File: src/rtl/wmd_pkg.sv
// Shared constants for the wmd alarm monitor: age codes,
// per-age normal ranges and channel state encoding.
package wmd_pkg;

  typedef enum logic [1:0] {
    AGE_INFANT = 2'd0,
    AGE_CHILD  = 2'd1,
    AGE_ADULT  = 2'd2,
    AGE_PREG   = 2'd3
  } age_e;

  localparam int NUM_CH   = 4;
  localparam int CH_ECG   = 0;
  localparam int CH_TEMP  = 1;
  localparam int CH_SPO2  = 2;
  localparam int CH_SLEEP = 3;

  typedef logic [7:0] thr_t;

  // [age][channel], inclusive limits
  localparam thr_t THR_LO [4][4] = '{
    '{8'd100, 8'd97, 8'd95, 8'd12},
    '{8'd70,  8'd97, 8'd95, 8'd9},
    '{8'd60,  8'd97, 8'd95, 8'd7},
    '{8'd70,  8'd97, 8'd95, 8'd7}
  };

  localparam thr_t THR_HI [4][4] = '{
    '{8'd160, 8'd100, 8'd100, 8'd17},
    '{8'd120, 8'd100, 8'd100, 8'd13},
    '{8'd100, 8'd99,  8'd100, 8'd9},
    '{8'd110, 8'd100, 8'd100, 8'd10}
  };

  typedef enum logic [1:0] {
    ST_IDLE  = 2'd0,
    ST_PEND  = 2'd1,
    ST_ALARM = 2'd2,
    ST_RECOV = 2'd3
  } chan_st_e;

  function automatic logic is_alarm(chan_st_e s);
    return (s == ST_ALARM) || (s == ST_RECOV);
  endfunction

endpackage

File: src/rtl/wmd_alarm_monitor_if.sv
// Sample/alarm bundle between the sensor front end
// and the alert logic.
interface wmd_alarm_monitor_if #(
  parameter int DATA_W = 8
);
  logic              sample_valid;
  logic [1:0]        age_category;
  logic [DATA_W-1:0] ecgin;
  logic [DATA_W-1:0] tempin;
  logic [DATA_W-1:0] spo2in;
  logic [DATA_W-1:0] sleepin;
  logic              ack;
  logic              ecg;
  logic              temp;
  logic              spo2;
  logic              sleep;
  logic [3:0]        abn_now;
  logic              alarm_any;
  logic [15:0]       sample_cnt;

  modport master (
    output sample_valid, age_category,
    output ecgin, tempin, spo2in, sleepin, ack,
    input  ecg, temp, spo2, sleep,
    input  abn_now, alarm_any, sample_cnt
  );

  modport slave (
    input  sample_valid, age_category,
    input  ecgin, tempin, spo2in, sleepin, ack,
    output ecg, temp, spo2, sleep,
    output abn_now, alarm_any, sample_cnt
  );
endinterface

File: src/rtl/wmd_chan_persist.sv
// One vital-sign channel: persistence/recovery
// hysteresis with optional latching and ack.
module wmd_chan_persist
  import wmd_pkg::*;
#(
  parameter int PERSIST = 3,
  parameter int CLR     = 2,
  parameter int LATCH   = 0
) (
  input  logic clk,
  input  logic rst,
  input  logic valid,
  input  logic flush,
  input  logic abnormal,
  input  logic ack,
  output logic alarm
);

  localparam logic [3:0] P_LIM = 4'(PERSIST);
  localparam logic [3:0] C_LIM = 4'(CLR);

  chan_st_e   state_q, state_d, cur;
  logic [3:0] cnt_q, cnt_d, cnt_c, cnt_inc;
  logic       do_flush;

  always_ff @(posedge clk) begin
    if (rst) begin
      state_q <= ST_IDLE;
      cnt_q   <= '0;
    end else begin
      state_q <= state_d;
      cnt_q   <= cnt_d;
    end
  end

  assign do_flush = valid && flush;
  assign cur      = do_flush ? ST_IDLE : state_q;
  assign cnt_c    = do_flush ? 4'd0 : cnt_q;
  assign cnt_inc  = cnt_c + 4'd1;

  always_comb begin
    state_d = state_q;
    cnt_d   = cnt_q;
    if (valid) begin
      state_d = cur;
      cnt_d   = cnt_c;
      unique case (cur)
        ST_IDLE: begin
          if (abnormal) begin
            if (P_LIM == 4'd1) begin
              state_d = ST_ALARM;
              cnt_d   = '0;
            end else begin
              state_d = ST_PEND;
              cnt_d   = 4'd1;
            end
          end
        end
        ST_PEND: begin
          if (!abnormal) begin
            state_d = ST_IDLE;
            cnt_d   = '0;
          end else if (cnt_inc >= P_LIM) begin
            state_d = ST_ALARM;
            cnt_d   = '0;
          end else begin
            cnt_d   = cnt_inc;
          end
        end
        ST_ALARM: begin
          if (!abnormal) begin
            if (C_LIM == 4'd1 && LATCH == 0) begin
              state_d = ST_IDLE;
              cnt_d   = '0;
            end else begin
              state_d = ST_RECOV;
              cnt_d   = 4'd1;
            end
          end
        end
        ST_RECOV: begin
          if (abnormal) begin
            state_d = ST_ALARM;
            cnt_d   = '0;
          end else if (cnt_c >= C_LIM) begin
            cnt_d   = C_LIM;
          end else if (cnt_inc >= C_LIM) begin
            if (LATCH == 0) begin
              state_d = ST_IDLE;
              cnt_d   = '0;
            end else begin
              cnt_d   = C_LIM;
            end
          end else begin
            cnt_d   = cnt_inc;
          end
        end
      endcase
    end
    // a fresh abnormal sample overrides the acknowledge
    if (LATCH != 0 && ack && cur == ST_RECOV &&
        cnt_c == C_LIM && !(valid && abnormal)) begin
      state_d = ST_IDLE;
      cnt_d   = '0;
    end
  end

  assign alarm = is_alarm(state_q);

endmodule

File: src/rtl/wmd_alarm_monitor.sv
// Clocked vital-sign monitor: per-age range checks
// feeding four persistence/hysteresis channels.
module wmd_alarm_monitor
  import wmd_pkg::*;
#(
  parameter int DATA_W  = 8,
  parameter int PERSIST = 3,
  parameter int CLR     = 2,
  parameter int LATCH   = 0
) (
  input logic clk,
  input logic rst,
  wmd_alarm_monitor_if.slave bus
);

  age_e              age_q;
  age_e              age_in;
  logic [3:0]        abn;
  logic [3:0]        abn_q;
  logic [15:0]       cnt_q;
  logic [3:0]        alarm;
  logic              flush;
  logic [DATA_W-1:0] val [NUM_CH];

  assign age_in         = age_e'(bus.age_category);
  assign val[CH_ECG]    = bus.ecgin;
  assign val[CH_TEMP]   = bus.tempin;
  assign val[CH_SPO2]   = bus.spo2in;
  assign val[CH_SLEEP]  = bus.sleepin;

  always_comb begin
    abn = '0;
    for (int c = 0; c < NUM_CH; c++) begin
      abn[c] =
        (val[c] < DATA_W'(THR_LO[age_in][c])) ||
        (val[c] > DATA_W'(THR_HI[age_in][c]));
    end
  end

  assign flush = (age_in != age_q);

  always_ff @(posedge clk) begin
    if (rst) begin
      age_q <= AGE_INFANT;
      abn_q <= '0;
      cnt_q <= '0;
    end else if (bus.sample_valid) begin
      age_q <= age_in;
      abn_q <= abn;
      cnt_q <= cnt_q + 16'd1;
    end
  end

  for (genvar g = 0; g < NUM_CH; g++) begin : g_ch
    wmd_chan_persist #(
      .PERSIST (PERSIST),
      .CLR     (CLR),
      .LATCH   (LATCH)
    ) u_ch (
      .clk      (clk),
      .rst      (rst),
      .valid    (bus.sample_valid),
      .flush    (flush),
      .abnormal (abn[g]),
      .ack      (bus.ack),
      .alarm    (alarm[g])
    );
  end

  assign bus.ecg        = alarm[CH_ECG];
  assign bus.temp       = alarm[CH_TEMP];
  assign bus.spo2       = alarm[CH_SPO2];
  assign bus.sleep      = alarm[CH_SLEEP];
  assign bus.alarm_any  = |alarm;
  assign bus.abn_now    = abn_q;
  assign bus.sample_cnt = cnt_q;

endmodule
File: src/flat_wrapper.sv
// flat-port wrapper written by rule: the top's interface ports become plain ports
module wmd_alarm_monitor_flat import wmd_pkg::*;
#(
  parameter int DATA_W  = 8,
  parameter int PERSIST = 3,
  parameter int CLR     = 2,
  parameter int LATCH   = 0
)
  (clk, rst, bus_sample_valid, bus_age_category, bus_ecgin, bus_tempin, bus_spo2in, bus_sleepin, bus_ack, bus_ecg, bus_temp, bus_spo2, bus_sleep, bus_abn_now, bus_alarm_any, bus_sample_cnt);
  wmd_alarm_monitor_if #(.DATA_W(DATA_W)) bus_i ();
  input logic clk;
  input logic rst;
  input wire logic [$bits(bus_i.sample_valid)-1:0] bus_sample_valid;
  input wire logic [$bits(bus_i.age_category)-1:0] bus_age_category;
  input wire logic [$bits(bus_i.ecgin)-1:0] bus_ecgin;
  input wire logic [$bits(bus_i.tempin)-1:0] bus_tempin;
  input wire logic [$bits(bus_i.spo2in)-1:0] bus_spo2in;
  input wire logic [$bits(bus_i.sleepin)-1:0] bus_sleepin;
  input wire logic [$bits(bus_i.ack)-1:0] bus_ack;
  output wire logic [$bits(bus_i.ecg)-1:0] bus_ecg;
  output wire logic [$bits(bus_i.temp)-1:0] bus_temp;
  output wire logic [$bits(bus_i.spo2)-1:0] bus_spo2;
  output wire logic [$bits(bus_i.sleep)-1:0] bus_sleep;
  output wire logic [$bits(bus_i.abn_now)-1:0] bus_abn_now;
  output wire logic [$bits(bus_i.alarm_any)-1:0] bus_alarm_any;
  output wire logic [$bits(bus_i.sample_cnt)-1:0] bus_sample_cnt;
  assign bus_i.sample_valid = bus_sample_valid;
  assign bus_i.age_category = bus_age_category;
  assign bus_i.ecgin = bus_ecgin;
  assign bus_i.tempin = bus_tempin;
  assign bus_i.spo2in = bus_spo2in;
  assign bus_i.sleepin = bus_sleepin;
  assign bus_i.ack = bus_ack;
  assign bus_ecg = bus_i.ecg;
  assign bus_temp = bus_i.temp;
  assign bus_spo2 = bus_i.spo2;
  assign bus_sleep = bus_i.sleep;
  assign bus_abn_now = bus_i.abn_now;
  assign bus_alarm_any = bus_i.alarm_any;
  assign bus_sample_cnt = bus_i.sample_cnt;
  wmd_alarm_monitor #(.DATA_W(DATA_W), .PERSIST(PERSIST), .CLR(CLR), .LATCH(LATCH)) u_core (.clk(clk), .rst(rst), .bus(bus_i));
endmodule
File: config.mk
export PLATFORM = asap7
export DESIGN_NAME = wmd_alarm_monitor_flat
export DESIGN_NICKNAME = d
export VERILOG_FILES = /design/src/rtl/wmd_pkg.sv /design/src/rtl/wmd_alarm_monitor_if.sv /design/src/rtl/wmd_chan_persist.sv /design/src/rtl/wmd_alarm_monitor.sv /design/src/flat_wrapper.sv
export SDC_FILE = /design/constraint.sdc
export NUM_CORES = 1
export LEC_CHECK = 0
export BUFFER_PORTS_ARGS = -buffer_cell BUFx2_ASAP7_75t_R
export CAP_MARGIN = 5
export CORE_UTILIZATION = 30
export CORNER = BC
export CTS_CLUSTER_DIAMETER = 25
export CTS_CLUSTER_SIZE = 16
export DETAILED_ROUTE_END_ITERATION = 6
export SLEW_MARGIN = 20
export SYNTH_ARGS = -nofsm -noshare
export SYNTH_HDL_FRONTEND = slang
export SYNTH_SLANG_ARGS = --single-unit
File: constraint.sdc
# times in ps, capacitances in fF
create_clock -name clk -period 290 [get_ports clk]
set_input_delay 58 -clock clk [delete_from_list [all_inputs] [get_ports clk]]
set_output_delay 58 -clock clk [all_outputs]
set_load 0.5 [all_outputs]
File: asap7_excerpts/config.mk
# Excerpt of asap7/config.mk
# A value set with ?= is a default, which the design's own settings replace.
export DONT_USE_CELLS          = *x1p*_ASAP7* *xp*_ASAP7*
export DONT_USE_CELLS          += SDF* ICG*
export IO_PLACER_H             ?= M4
export IO_PLACER_V             ?= M5
export PLACE_DENSITY ?= 0.60
export MIN_ROUTING_LAYER       ?= M2
export MIN_CLK_ROUTING_LAYER   ?= M4
export MAX_ROUTING_LAYER       ?= M7
File: asap7_excerpts/tech.lef
# Excerpt of asap7/lef/asap7_tech_1x_201209.lef
LAYER M1
  TYPE ROUTING ;
  DIRECTION VERTICAL ;
  PITCH 0.036 ;
  WIDTH 0.018 ;
END M1
LAYER M2
  TYPE ROUTING ;
  DIRECTION HORIZONTAL ;
  WIDTH 0.018 ;
  PITCH 0.045 0.036 ;
END M2
LAYER M3
  TYPE ROUTING ;
  DIRECTION VERTICAL ;
  PITCH 0.036 ;
  WIDTH 0.018 ;
END M3
LAYER M4
  TYPE ROUTING ;
  DIRECTION HORIZONTAL ;
  PITCH 0.048 ;
  WIDTH 0.024 ;
END M4
LAYER M5
  TYPE ROUTING ;
  DIRECTION VERTICAL ;
  PITCH 0.048 ;
  WIDTH 0.024 ;
END M5
LAYER M6
  TYPE ROUTING ;
  DIRECTION HORIZONTAL ;
  PITCH 0.064 ;
  WIDTH 0.032 ;
END M6
LAYER M7
  TYPE ROUTING ;
  DIRECTION VERTICAL ;
  PITCH 0.064 ;
  WIDTH 0.032 ;
  TYPE ROUTING ;
  DIRECTION VERTICAL ;
END M7
# Excerpt of asap7/lef/asap7sc7p5t_28_R_1x_220121a.lef
SITE asap7sc7p5t
  CLASS CORE ;
  SIZE 0.054 BY 0.270 ;
END asap7sc7p5t
File: asap7_excerpts/setRC.tcl
# Excerpt of asap7/setRC.tcl
# Resistance in kohm and capacitance in fF, per um of wire. Final timing uses extracted values instead.
set_layer_rc -layer M2 -resistance 4.62311E-02 -capacitance 1.84542E-01
set_layer_rc -layer M3 -resistance 3.63251E-02 -capacitance 1.53955E-01
set_layer_rc -layer M4 -resistance 2.03083E-02 -capacitance 1.89434E-01
set_layer_rc -layer M5 -resistance 1.93005E-02 -capacitance 1.71593E-01
set_layer_rc -layer M6 -resistance 1.18619E-02 -capacitance 1.76146E-01
set_layer_rc -layer M7 -resistance 1.25311E-02 -capacitance 1.47030E-01
set_wire_rc -signal -resistance 3.23151E-02 -capacitance 1.73323E-01
set_wire_rc -clock -resistance 5.13971E-02 -capacitance 1.44549E-01
File: asap7_excerpts/cells.lib
/* An excerpt, not the whole library; the values are those that the flow read. Cells: for some kinds
   of gate, the type with the most instances after synthesis. It also covers part of the worst setup
   path after synthesis. Some of that path's arcs have their delay table, with only the index points
   near the path's slews and loads. All files have the units and conditions of the first. Other
   cells, attributes and tables are omitted. */
/* asap7/lib/NLDM/asap7sc7p5t_INVBUF_RVT_FF_nldm_220122.lib.gz */
library (asap7sc7p5t_INVBUF_RVT_FF_nldm_211120) {
  delay_model : table_lookup;
  capacitive_load_unit (1,ff);
  leakage_power_unit : "1pW";
  time_unit : "1ps";
  voltage_unit : "1V";
  nom_temperature : 0;
  nom_voltage : 0.77;
  operating_conditions (PVT_0P77V_0C) {
    process : 1;
    temperature : 0;
    voltage : 0.77;
  }
  lu_table_template (delay_template_7x7_x1) {
    variable_1 : input_net_transition;
    variable_2 : total_output_net_capacitance;
  }
  cell (INVx1_ASAP7_75t_R) {
    area : 0.04374;
    leakage_power () {
      value : 32.6162;
    }
    pin (Y) {
      direction : output;
      function : "!A";
    }
    pin (A) {
      direction : input;
      capacitance : 0.683716;
    }
  }
  cell (INVx2_ASAP7_75t_R) {
    area : 0.05832;
    pin (Y) {
      direction : output;
      function : "!A";
      timing () {
        related_pin : "A";
        timing_sense : negative_unate;
        timing_type : combinational;
        cell_fall (delay_template_7x7_x1) {
          index_1 ("5, 10, 20");
          index_2 ("2.88, 5.76, 11.52");
          values ( \
            "6.20442, 9.5891, 16.3103", \
            "7.70026, 11.1566, 17.8942", \
            "9.84565, 14.151, 21.0103" \
          );
        }
      }
    }
    pin (A) {
      direction : input;
      capacitance : 1.32045;
    }
  }
}
/* asap7/lib/NLDM/asap7sc7p5t_SIMPLE_RVT_FF_nldm_211120.lib.gz */
library (asap7sc7p5t_SIMPLE_RVT_FF_nldm_250407) {
  lu_table_template (delay_template_7x7) {
    variable_1 : input_net_transition;
    variable_2 : total_output_net_capacitance;
  }
  cell (AND2x4_ASAP7_75t_R) {
    area : 0.1458;
    pin (Y) {
      direction : output;
      function : "(A * B)";
      timing () {
        related_pin : "B";
        timing_sense : positive_unate;
        timing_type : combinational;
        cell_rise (delay_template_7x7) {
          index_1 ("10, 20, 40");
          index_2 ("2.88, 5.76");
          values ( \
            "15.5063, 17.9984", \
            "18.0845, 20.5913", \
            "21.4356, 23.9774" \
          );
        }
      }
    }
    pin (A) {
      direction : input;
      capacitance : 1.12829;
    }
    pin (B) {
      direction : input;
      capacitance : 1.0873;
    }
  }
  cell (AND3x1_ASAP7_75t_R) {
    area : 0.08748;
    cell_leakage_power : 64.4823;
    leakage_power () {
      value : 64.4823;
    }
    pin (Y) {
      direction : output;
      function : "(A * B * C)";
    }
    pin (A) {
      direction : input;
      capacitance : 0.653322;
    }
    pin (B) {
      direction : input;
      capacitance : 0.612447;
    }
    pin (C) {
      direction : input;
      capacitance : 0.645417;
    }
  }
  cell (NAND2x1_ASAP7_75t_R) {
    area : 0.08748;
    cell_leakage_power : 73.0228;
    leakage_power () {
      value : 73.0228;
    }
    pin (Y) {
      direction : output;
      function : "(!A) + (!B)";
    }
    pin (A) {
      direction : input;
      capacitance : 1.07898;
    }
    pin (B) {
      direction : input;
      capacitance : 1.08055;
    }
  }
  cell (OR3x1_ASAP7_75t_R) {
    area : 0.08748;
    cell_leakage_power : 72.8067;
    leakage_power () {
      value : 72.8067;
    }
    pin (Y) {
      direction : output;
      function : "(A) + (B) + (C)";
      timing () {
        related_pin : "C";
        timing_sense : positive_unate;
        timing_type : combinational;
        cell_fall (delay_template_7x7) {
          index_1 ("20, 40");
          index_2 ("1.44, 2.88, 5.76");
          values ( \
            "24.8895, 29.1497, 36.5426", \
            "27.5249, 31.9081, 39.4055" \
          );
        }
      }
    }
    pin (A) {
      direction : input;
      capacitance : 0.653695;
    }
    pin (B) {
      direction : input;
      capacitance : 0.613187;
    }
    pin (C) {
      direction : input;
      capacitance : 0.646268;
    }
  }
  cell (OR4x1_ASAP7_75t_R) {
    area : 0.10206;
    pin (Y) {
      direction : output;
      function : "(A) + (B) + (C) + (D)";
      timing () {
        related_pin : "D";
        timing_sense : positive_unate;
        timing_type : combinational;
        cell_fall (delay_template_7x7) {
          index_1 ("10, 20, 40");
          index_2 ("0.72, 1.44, 2.88, 5.76");
          values ( \
            "26.2724, 29.148, 33.85, 41.7729", \
            "27.7786, 30.6621, 35.3639, 43.2724", \
            "30.1552, 33.0999, 37.8695, 45.8455" \
          );
        }
      }
    }
    pin (A) {
      direction : input;
      capacitance : 0.65693;
    }
    pin (B) {
      direction : input;
      capacitance : 0.613645;
    }
    pin (C) {
      direction : input;
      capacitance : 0.612334;
    }
    pin (D) {
      direction : input;
      capacitance : 0.630443;
    }
  }
  cell (OR5x1_ASAP7_75t_R) {
    area : 0.11664;
    pin (Y) {
      direction : output;
      function : "(A) + (B) + (C) + (D) + (E)";
      timing () {
        related_pin : "A";
        timing_sense : positive_unate;
        timing_type : combinational;
        cell_fall (delay_template_7x7) {
          index_1 ("5, 10, 20");
          index_2 ("2.88, 5.76");
          values ( \
            "33.1568, 41.6579", \
            "34.1527, 42.6577", \
            "36.6507, 45.1517" \
          );
        }
      }
      timing () {
        related_pin : "D";
        timing_sense : positive_unate;
        timing_type : combinational;
        cell_fall (delay_template_7x7) {
          index_1 ("10, 20, 40");
          index_2 ("2.88, 5.76, 11.52");
          values ( \
            "40.2692, 48.7728, 63.4906", \
            "41.9195, 50.4247, 65.15", \
            "44.7668, 53.2798, 68.0244" \
          );
        }
      }
    }
    pin (A) {
      direction : input;
      capacitance : 0.56734;
    }
    pin (B) {
      direction : input;
      capacitance : 0.522478;
    }
    pin (C) {
      direction : input;
      capacitance : 0.520474;
    }
    pin (D) {
      direction : input;
      capacitance : 0.52088;
    }
    pin (E) {
      direction : input;
      capacitance : 0.561649;
    }
  }
  cell (XNOR2x1_ASAP7_75t_R) {
    area : 0.17496;
    pin (Y) {
      direction : output;
      function : "(A * B) + (!A * !B)";
      timing () {
        related_pin : "B";
        timing_sense : non_unate;
        timing_type : combinational;
        cell_rise (delay_template_7x7) {
          index_1 ("10, 20");
          index_2 ("0.72, 1.44");
          values ( \
            "8.69749, 10.626", \
            "10.4827, 12.7339" \
          );
        }
      }
    }
    pin (A) {
      direction : input;
      capacitance : 1.68122;
    }
    pin (B) {
      direction : input;
      capacitance : 1.69924;
    }
  }
}
/* asap7/lib/NLDM/asap7sc7p5t_SEQ_RVT_FF_nldm_220123.lib */
library (asap7sc7p5t_SEQ_RVT_FF_nldm_220123) {
  cell (DFFHQNx1_ASAP7_75t_R) {
    area : 0.2916;
    leakage_power () {
      value : 150.698;
    }
    pin (QN) {
      direction : output;
      function : "IQN";
    }
    pin (CLK) {
      direction : input;
      capacitance : 0.52201;
    }
    pin (D) {
      direction : input;
      capacitance : 0.62135;
    }
    ff (IQN,IQNN) {
      clocked_on : "CLK";
      next_state : "!D";
    }
  }
}
## Use of the excerpt's cells after synthesis

Instances and area:

| library cell | count | area of all instances (µm²) |
|---|---|---|
| INVx1 | 50 | 2.187 |
| DFFHQNx1 | 46 | 13.414 |
| NAND2x1 | 32 | 2.799 |
| AND3x1 | 30 | 2.624 |
| OR3x1 | 24 | 2.100 |
| OR4x1 | 9 | 0.919 |
| OR5x1 | 8 | 0.933 |
| XNOR2x1 | 1 | 0.175 |
| AND2x4 | 1 | 0.146 |
| INVx2 | 1 | 0.058 |
| other types (22) | 176 | 19.318 |
| all cells | 378 | 44.673 |

## Worst setup path after synthesis, arc by arc

Ideal clock, no wire load.

| start of the path | value |
|---|---|
| path kind | in2reg |
| arrival at the input port | 58.0 ps |

Arcs:

| library cell | arc | edge in and out | input transition (ps) | output load (fF) | arc delay (ps) |
|---|---|---|---|---|---|
| INVx2 | A->Y | rise->fall | 0.0 | 7.10 | 9.6 |
| OR5x1 | A->Y | fall->fall | 17.9 | 4.03 | 39.5 |
| OR5x1 | D->Y | fall->fall | 28.2 | 3.24 | 44.2 |
| OR3x1 | C->Y | fall->fall | 24.5 | 3.53 | 31.4 |
| OR4x1 | D->Y | fall->fall | 22.2 | 2.30 | 33.7 |
| XNOR2x1 | B->Y | fall->rise | 18.1 | 1.09 | 11.3 |
| AND2x4 | B->Y | rise->rise | 14.4 | 0.62 | 14.7 |

| at the end point | value |
|---|---|
| arrival | 242.4 ps |
| required time | 275.1 ps |
| setup slack | 32.7 ps |

==> results.cfg <==
[clocking]
cts_hold_buf = 0
clock-sinks = 46
cts_setup_buffers = 0
cts_buffers = 5
cts_resized = 0
path_clk_slew_ps = 21
insertion_delay_ps = 43
clk_path_buf_depth = 2
cts_tree = done
cts-root-buf = BUFx4
htree_levels = 2

[floorplan]
pin_count = 63
start_util = 0.309
rows = 44
die_w_um = 14.2
die_area_um2 = 202
core_area_um2 = 144
die_h_um = 14.2

[yosys]
synth_fp_nets = 416
synth.avg_cell_area_um2 = 0.118
netlist_instances = 378
synth_comb_area_leader = simple AND/OR/NAND/NOR gates
synth-simple-area-share = 0.341
syn-cell-area_um2 = 44.7
ys_types = 32
synth-compound-area-share = 0.238
yosysSeqAreaShare = 0.300
yosys_warnings = 1
synth_xor_area_frac = 0.0398
synth_fa_ha_area_frac = 0
synth_seq_cells = 46

[setup_path]
timing.rr.end = u_core.bus.sample_cnt[15]
cp_num_buf_inv = 0
startpoint = u_core.bus.sample_cnt[2]
path_cells = OR2x2 > OR5x1 > OR5x1 > OR3x1 > OR4x1 > XNOR2x1 > AND2x4
r2r_setup_slack_ps = 53
critPathKind = register to register
crit_slowest_cell = DFFHQNx1
cp_max_fo = 5
critical_path.top_delay_family = simple AND/OR/NAND/NOR gates
slowest_delay_ps = 44
crit_end = u_core.bus.sample_cnt[15]
crit_cells = 7
cp.required_ps = 327
cp.arrival_ps = 273
worst_setup_path_end_kind = register
crit_path_frequent_cell = OR5x1
worstSetupStartpointType = register
reg2reg_depth = 7
r2r-start = u_core.bus.sample_cnt[2]

[sta]
setup_violations = 0
finalCriticalPeriod_ps = 237
fin_skew_ps = 2.18
grt_setup_unrepaired = false
hold_violations = 0
slew_violations = 0
setup_tns_ps = 0
slew-limit-headroom = 0.714
max_freq_mhz = 4220
fin_crit_sh = 0.817
fin_ws_ps = 53.2
worst_pin_slew_ps = 91.6

[layout]
layout_commonest_cell = BUFx2
mostFrequentLayoutCells = 61 x BUFx2, 50 x INVx1, 46 x DFFHQNx1
final_nets = 477
final_area_um2 = 52.3
area_growth_syn_to_layout_pct = 17.1
fin_util = 0.362
drive_above_1_share = 0.357
diodes = 0

[global_routing]
gr-total-overflow = 0
grt.total_usage = 0.0562
grt_pass1_wl_mm = 1.50
grt_pass1_vias = 3430
grt_start_max_net_pins = 30

[power_and_ir_drop]
finalPower_mw = 0.539
p_sw_frac = 0.304
p_comb_frac = 0.245
irDropWorstVdd_uv = 2290
p_int_mw = 0.375
seq_power_share = 0.486
switching_power_mw = 0.164
p_per_area_nw_per_um2 = 10300
power_leakage_nw = 31.5
clock_power_share = 0.269

[placement]
place_hpwl_um = 690
io_buffers = 61
pre_cts_ws_ps = 19.3
placed_cell_area_um2 = 51.5
gp_congestion = 0.550

[detailed_routing]
wl_m3_um = 431
wl_m4_um = 93
num_vias = 3523
antenna_left = 0
wirelength_um = 903
wl_per_cell_um = 1.71
drtPass1Iterations = 4
wl_m2_um = 366
drc_errors = 0
vias_per_cell = 6.67
drt_iter0_markers = 77

[hold_path]
hp-start = rst
hp-class = primary input to register

[outcome]
status = complete, no violations

[flow_run]
maxCapViolCount = 0
## logic make-up after synthesis
family | Yosys count
simple gates | 164
compound gates | 87
buf+inv | 70
flops | 46
xor+xnor | 11
## worst min-delay path by stage
stage,endpoint,slack (ps),depth (start not counted)
final,u_core.g_ch[1].u_ch.cnt_q[0],36,2
after floorplan,u_core.g_ch[3].u_ch.cnt_q[2],36,1
after global routing,u_core.g_ch[1].u_ch.cnt_q[0],36,2
after global placement,u_core.g_ch[3].u_ch.cnt_q[2],37,1
after CTS,u_core.g_ch[2].u_ch.state_q[1],35,2
after detailed placement,u_core.g_ch[3].u_ch.cnt_q[3],38,1
## power by group through the flow
stage / clock, mW / combinational, mW / sequential [mW]
2_1_floorplan: 0 / 0.104 / 0.266
3_3_place_gp: 0 / 0.131 / 0.271
3_5_place_dp: 0 / 0.132 / 0.271
4_1_cts: 0.148 / 0.132 / 0.262
5_1_grt: 0.154 / 0.138 / 0.263
6_report: 0.145 / 0.132 / 0.262
## area by class of cell
cell class | instances | area [um^2]
Inverter | 51 | 2.25
Timing Repair Buffer | 73 | 5.61
Clock buffer | 7 | 0.744
Multi-Input combinational cell | 262 | 27.6
Fill cell | 724 | 92.0
Clock inverter | 1 | 0.102
Tap cell | 88 | 2.57
Sequential cell | 46 | 13.4
## cells in the mapped netlist
library cell	number	area share
BUFx2	19	0.031
NOR3x1	2	0.0072
OR2x2	9	0.018
OR3x1	24	0.047
AOI221x1	5	0.023
AO21x1	13	0.025
XOR2x2	2	0.0072
NOR2x1	17	0.033
AOI22x1	1	0.0033
AOI21x1	3	0.0078
AND2x2	17	0.033
NAND3x1	1	0.0036
OA211x2	17	0.044
AO32x1	5	0.013
NAND2x1	32	0.063
INVx1	50	0.049
XNOR2x2	8	0.029
AND4x1	11	0.025
XNOR2x1	1	0.0039
AOI211x1	7	0.027
OA31x2	1	0.0049
OA21x2	19	0.043
AND3x1	30	0.059
OR5x1	8	0.021
OR4x1	9	0.021
AO221x1	4	0.013
AND2x4	1	0.0033
INVx2	1	0.0013
OAI21x1	11	0.029
DFFHQNx1	46	0.30
AND5x1	3	0.0078
OA33x2	1	0.0033
## registers in the layout, summed over array words and instances (netlist names)
signal,cells
u_core.bus.sample_cnt,16
u_core.g_ch.u_ch.state_q,8
u_core.bus.abn_now,4
u_core.age_q,2
u_core.g_ch.u_ch.cnt_q,16
## routing by layer
| layer | GRT usage | part of all wire | vias up |
|---|---|---|---|
| M1 | - | - | 1457 |
| M2 | 0.125 | 0.41 | 1855 |
| M3 | 0.114 | 0.48 | 192 |
| M4 | 0.0243 | 0.10 | 19 |
| M5 | 0.00878 | 0.012 | 0 |
| M6 | 0 | 0 | 0 |
| M7 | 0 | 0 | - |
## stage by stage
step           hold slack (ps)  cells
2_1_floorplan             35.6    378
3_3_place_gp              37.0    520
3_5_place_dp              37.9    520
4_1_cts                   34.7    528
5_1_grt                   36.1    528
6_report                  35.7    528
(Power assumes the default switching activity.)
